==> config.mk <==
export PLATFORM = ihp-sg13g2
export DESIGN_NAME = goertzel_tone_detector
export DESIGN_NICKNAME = d
export VERILOG_FILES = /design/src/rtl/goertzel_pkg.sv /design/src/rtl/tone_hysteresis.sv /design/src/rtl/goertzel_tone_detector.sv
export SDC_FILE = /design/constraint.sdc
export NUM_CORES = 1
export LEC_CHECK = 0
export BUFFER_PORTS_ARGS = -buffer_cell sg13g2_buf_2
export CORE_AREA = 24 24 148 139
export DETAILED_ROUTE_END_ITERATION = 12
export DIE_AREA = 0 0 172 163
export HOLD_SLACK_MARGIN = 0.05
export PLACE_DENSITY = 0.9
export SYNTH_ARGS = -nofsm -noshare
export SYNTH_HDL_FRONTEND = slang
export SYNTH_SLANG_ARGS = --single-unit
==> constraint.sdc <==
create_clock -name clk -period 3 [get_ports clk]
set_input_delay 0.45 -clock clk [delete_from_list [all_inputs] [get_ports clk]]
set_output_delay 0.45 -clock clk [all_outputs]
set_load 0.05 [all_outputs]
==> src/rtl/goertzel_pkg.sv <==
// rtl/goertzel_pkg.sv - shared constants and state types for the Goertzel tone detector
package goertzel_pkg;

    localparam int MAG_W     = 40;
    localparam int BLOCK_LEN = 205;

    typedef enum logic [2:0] {
        IDLE,
        ACCUM,
        WAIT,
        CAPTURE,
        CLEAR
    } seq_state_t;

    typedef enum logic {
        ABSENT,
        PRESENT
    } det_state_t;

endpackage

==> src/rtl/tone_hysteresis.sv <==
// rtl/tone_hysteresis.sv - on/off threshold hysteresis with consecutive-block debounce
//
// Ports:
//   clk, rst        clock, asynchronous active-high reset
//   eval            one-cycle strobe: judge value against the thresholds
//   value           magnitude under test (unsigned)
//   thr_on          detection threshold, value >= thr_on is a hit
//   thr_off         release threshold, value < thr_off is a miss
//   present         registered detection state
//   start_evt       one-cycle pulse on absent->present
//   end_evt         one-cycle pulse on present->absent
module tone_hysteresis #(
    parameter int W       = 40,
    parameter int CONFIRM = 3,
    parameter int RELEASE = 2
) (
    input  logic         clk,
    input  logic         rst,
    input  logic         eval,
    input  logic [W-1:0] value,
    input  logic [W-1:0] thr_on,
    input  logic [W-1:0] thr_off,
    output logic         present,
    output logic         start_evt,
    output logic         end_evt
);
    import goertzel_pkg::*;

    localparam int CNT_MAX = (CONFIRM > RELEASE) ? CONFIRM : RELEASE;
    localparam int CNT_W   = $clog2(CNT_MAX + 1);

    det_state_t       state, state_d;
    logic [CNT_W-1:0] hit_cnt, hit_d;
    logic [CNT_W-1:0] miss_cnt, miss_d;
    logic             start_d, end_d;

    always_ff @(posedge clk or posedge rst) begin
        if (rst) begin
            state     <= ABSENT;
            hit_cnt   <= '0;
            miss_cnt  <= '0;
            start_evt <= 1'b0;
            end_evt   <= 1'b0;
        end else begin
            state     <= state_d;
            hit_cnt   <= hit_d;
            miss_cnt  <= miss_d;
            start_evt <= start_d;
            end_evt   <= end_d;
        end
    end

    // The counters never pass CONFIRM-1 / RELEASE-1: reaching the limit
    // changes state and clears them in the same evaluation.
    always_comb begin
        state_d = state;
        hit_d   = hit_cnt;
        miss_d  = miss_cnt;
        start_d = 1'b0;
        end_d   = 1'b0;
        if (eval) begin
            case (state)
                ABSENT: begin
                    if (value >= thr_on) begin
                        if (hit_cnt >= CNT_W'(CONFIRM - 1)) begin
                            state_d = PRESENT;
                            hit_d   = '0;
                            miss_d  = '0;
                            start_d = 1'b1;
                        end else begin
                            hit_d = hit_cnt + CNT_W'(1);
                        end
                    end else begin
                        hit_d = '0;
                    end
                end
                PRESENT: begin
                    if (value < thr_off) begin
                        if (miss_cnt >= CNT_W'(RELEASE - 1)) begin
                            state_d = ABSENT;
                            miss_d  = '0;
                            hit_d   = '0;
                            end_d   = 1'b1;
                        end else begin
                            miss_d = miss_cnt + CNT_W'(1);
                        end
                    end else begin
                        miss_d = '0;
                    end
                end
                default: state_d = ABSENT;
            endcase
        end
    end

    assign present = (state == PRESENT);

endmodule

==> src/rtl/goertzel_tone_detector.sv <==
// rtl/goertzel_tone_detector.sv - block framing, magnitude capture and tone decision for goertzel_filter
//
// Ports:
//   clk, rst        clock, asynchronous active-high reset
//   en              run enable; low returns the sequencer to IDLE
//   magnitude       filter magnitude input
//   thr_on/thr_off  unsigned detect / release thresholds
//   blk_clr         filter clear (high in IDLE and for one cycle per block)
//   mag_valid       one-cycle capture strobe
//   mag_hold        magnitude captured at the last block end
//   tone_present    debounced detection state
//   tone_start      pulse on absent->present
//   tone_end        pulse on present->absent
//   blk_cnt         sample index within the current block
module goertzel_tone_detector #(
    parameter int MAG_W     = goertzel_pkg::MAG_W,
    parameter int BLOCK_LEN = goertzel_pkg::BLOCK_LEN,
    parameter int MAG_LAT   = 1,
    parameter int CONFIRM   = 3,
    parameter int RELEASE   = 2
) (
    input  logic                         clk,
    input  logic                         rst,
    input  logic                         en,
    input  logic [MAG_W-1:0]             magnitude,
    input  logic [MAG_W-1:0]             thr_on,
    input  logic [MAG_W-1:0]             thr_off,
    output logic                         blk_clr,
    output logic                         mag_valid,
    output logic [MAG_W-1:0]             mag_hold,
    output logic                         tone_present,
    output logic                         tone_start,
    output logic                         tone_end,
    output logic [$clog2(BLOCK_LEN)-1:0] blk_cnt
);
    import goertzel_pkg::*;

    localparam int            BW   = $clog2(BLOCK_LEN);
    localparam logic [BW-1:0] LAST = BW'(BLOCK_LEN - 1);

    seq_state_t state, state_d;
    logic [1:0] wait_cnt;

    always_ff @(posedge clk or posedge rst) begin
        if (rst) begin
            state <= IDLE;
        end else begin
            state <= state_d;
        end
    end

    always_comb begin
        state_d   = state;
        blk_clr   = 1'b0;
        mag_valid = 1'b0;
        case (state)
            IDLE: begin
                blk_clr = 1'b1;
                if (en) state_d = ACCUM;
            end
            ACCUM: begin
                if (blk_cnt == LAST) state_d = (MAG_LAT == 0) ? CAPTURE : WAIT;
            end
            WAIT: begin
                if (wait_cnt == 2'(MAG_LAT - 1)) state_d = CAPTURE;
            end
            CAPTURE: begin
                mag_valid = 1'b1;
                state_d   = CLEAR;
            end
            CLEAR: begin
                blk_clr = 1'b1;
                state_d = ACCUM;
            end
            default: state_d = IDLE;
        endcase
        // Dropping en abandons the partial block; the filter is held clear.
        if (!en) state_d = IDLE;
    end

    always_ff @(posedge clk or posedge rst) begin
        if (rst) begin
            blk_cnt  <= '0;
            wait_cnt <= '0;
            mag_hold <= '0;
        end else begin
            if (!en || state == IDLE || state == CLEAR) begin
                blk_cnt <= '0;
            end else if (state == ACCUM && blk_cnt != LAST) begin
                blk_cnt <= blk_cnt + BW'(1);
            end
            wait_cnt <= (state == WAIT) ? wait_cnt + 2'd1 : 2'd0;
            if (state == CAPTURE) mag_hold <= magnitude;
        end
    end

    // The detector judges the value as it is being captured, so its
    // registered outputs appear in the cycle right after mag_valid, together
    // with the refreshed mag_hold they describe.
    tone_hysteresis #(
        .W       (MAG_W),
        .CONFIRM (CONFIRM),
        .RELEASE (RELEASE)
    ) u_hyst (
        .clk       (clk),
        .rst       (rst),
        .eval      (mag_valid),
        .value     (magnitude),
        .thr_on    (thr_on),
        .thr_off   (thr_off),
        .present   (tone_present),
        .start_evt (tone_start),
        .end_evt   (tone_end)
    );

endmodule

==> qor.yml <==
status: "finished, violations left"
violations: "fanout limit"
synth_area_leaders: "dfrbpq_1, o21ai_1, mux2_1"
grt_pass1_vias: 4346
drive_above_1_share_pct: 30.9
power.density_nw_per_um2: 347
area_delta_synth_final_pct: 26.1
r2r-start: "state[2]"
fin_cells: 696
io_pins: 176
cts_tree: "built"
track_usage_pct: 9.31
slew_headroom_pct: 85.2
max_slew.worst_pin.slew_ns: 0.371
synth_ff_type: "dfrbpq_1"
synth-seq-cells: 59
synth_cell_types: 35
syn-num-nets: 619
critPathLaunch: "state[2]"
endpoint: "mag_valid"
fanout_violations: 1
maxClockFrequency_mhz: 587
synth_largest_area_cell: "dfrbpq_1"
dr.pass1.iters: 4
cp_max_fo: 8
netlist.area_leader.share_pct: 38.8
io_buffers: 175
rows: 29
clkLatencyLatePin_ns: 0.32
fp.coreArea_um2: 13600
holdWs_ns: 0.283
cap_violations: 0
yosysSeqAreaShare_pct: 38.8
worstRegToRegCells: 7
timing.rr.end: "u_hyst.miss_cnt[0]"
crit_type: "reg2out"
power_leakage_nw: 325
syn_area_um2: 7460
clockRootBuffer: "buf_4"
finalClockSkew_ns: 0.00324
start_util_pct: 54.9
taps: 0
worstPathRequired_ns: 2.55
overflow: 0
clkTransAtPathRegs_ns: 0.03
dpl_worst_slack_ns: 1.23
drc_errors: 0
detailed_place_hpwl_mm: 16.8
final_core_util_pct: 69.3
synth.most_common_cell: "dfrbpq_1"
period_share_pct: 56.8
synth_cells: 496
yosysWarningCount: 1
num_vias: 4131
antennaDiodeCount: 0
viasPerCell: 5.94
finalWirelength_mm: 19.5
layout_min_cycle_time_ns: 1.70
cts_setup_buffers: 0
setup_viol_count_final: 0
setup_tns_ns: 0
die_h_um: 163
ctsHoldBuffers: 0
yosys-top-cells-count: "dfrbpq_1, o21ai_1, nand2b_1"
grt_max_degree: 17
grt_pass1_wl_mm: 29.3
final_nets: 816
die_x_um: 172
rsz0062_at_grt: "no"
worstSetupStartpointType: "flop"
antenna_found_initial: 0
cts_max_level: 4
stdcell_area_um2: 9400
clock_sinks: 59
post_dp_cell_area_um2: 8980
reg2reg_slack_ns: 1.59
cts-buffers-inserted: 17
hold_violations: 0
drt_iter0_markers: 256
drtAntennaViolNets: 0
syn_area_per_cell_um2: 15.0
place.gp.congestion: 0.591
ctsResizeCount: 0
wl_per_cell_um: 28.0
hold_path.class: "reg2reg"
worst_ep_arrival_time_ns: 1.25
ir_drop_uv: 14100
clock_path_buffers: 2
drv_slew: 0
worst_slack_ns: 1.30
dieArea_um2: 28000
total_power_mw: 3.26
dp.cells: 674
cp-end-kind: "output pin"
-- final cells by class --
cell class / instances / area (um2)
inverter: 40 / 220
fill: 660 / 4170
multi-input combinational: 383 / 4160
clock inverter: 5 / 27.2
sequential: 59 / 2890
timing repair buffer: 192 / 1710
clock buffer: 17 / 392
-- state kept, by name, indices dropped and copies added, names as in the netlist --
| signal | flops |
|---|---|
| blk_cnt | 8 |
| mag_hold | 40 |
| state | 3 |
| u_hyst.end_evt | 1 |
| u_hyst.hit_cnt | 2 |
| u_hyst.miss_cnt | 1 |
| u_hyst.present | 1 |
| u_hyst.start_evt | 1 |
| wait_cnt | 2 |
-- metal layers --
metal	wire [um]	part of all wire, %	global-route usage [%]	up-vias
Metal5	0	0	0	-
Metal3	8600	44	14.6	120
Metal4	580	3.0	0.416	0
Metal1	-	-	-	2157
Metal2	10300	53	23.1	1854
-- layout by cell type (no fill, tap or decap), drive strengths merged --
cell type,synthesis,routed
xor2,20,20
nor2b,38,38
nand2b,60,60
buf,14,209
or3,1,1
nand3,10,10
nand4,12,12
a21oi,18,18
nor2,20,20
a22oi,8,8
and4,4,4
and3,5,5
dfrbpq,59,59
nor3,17,17
nand3b,2,2
inv,40,45
o21ai,55,55
or4,2,2
and2,1,1
nor4,9,9
xnor2,17,17
a21o,8,8
mux2,28,28
a221oi,12,12
nand2,32,32
or2,4,4
-- kinds of logic after synthesis --
logic type             after synthesis  synth area share (%)
XOR/XNOR                            37                  7.20
AO/OA/AOI/OAI                      101                  13.9
flip-flops                          59                  38.8
buffers and inverters               54                  5.40
multiplexers                        28                  6.84
AND/OR/NAND/NOR                    217                  27.9
-- how the worst min path moves through the flow --
stage                 startpoint           end  slack [ns]  depth (start not counted)
detailed placement  mag_hold[14]  mag_hold[14]        0.28                          2
CTS                 mag_hold[14]  mag_hold[14]        0.29                          2
finish              mag_hold[15]  mag_hold[15]        0.28                          2
global route                  en      state[1]        0.29                          3
floorplan            wait_cnt[0]   wait_cnt[0]        0.26                          1
global placement     wait_cnt[0]   wait_cnt[0]        0.27                          1
-- power breakdown --
group	switching (mW)	internal, mW
Sequential	0.0975	1.43
Clock	0.233	0.405
Combinational	0.722	0.375
-- critical path: stages, from the launching register on --
cell      delay [ns]
dfrbpq_1        0.23
nand3b_1        0.16
buf_1           0.19
inv_1           0.16
buf_2           0.19
(Power assumes the default switching activity.)
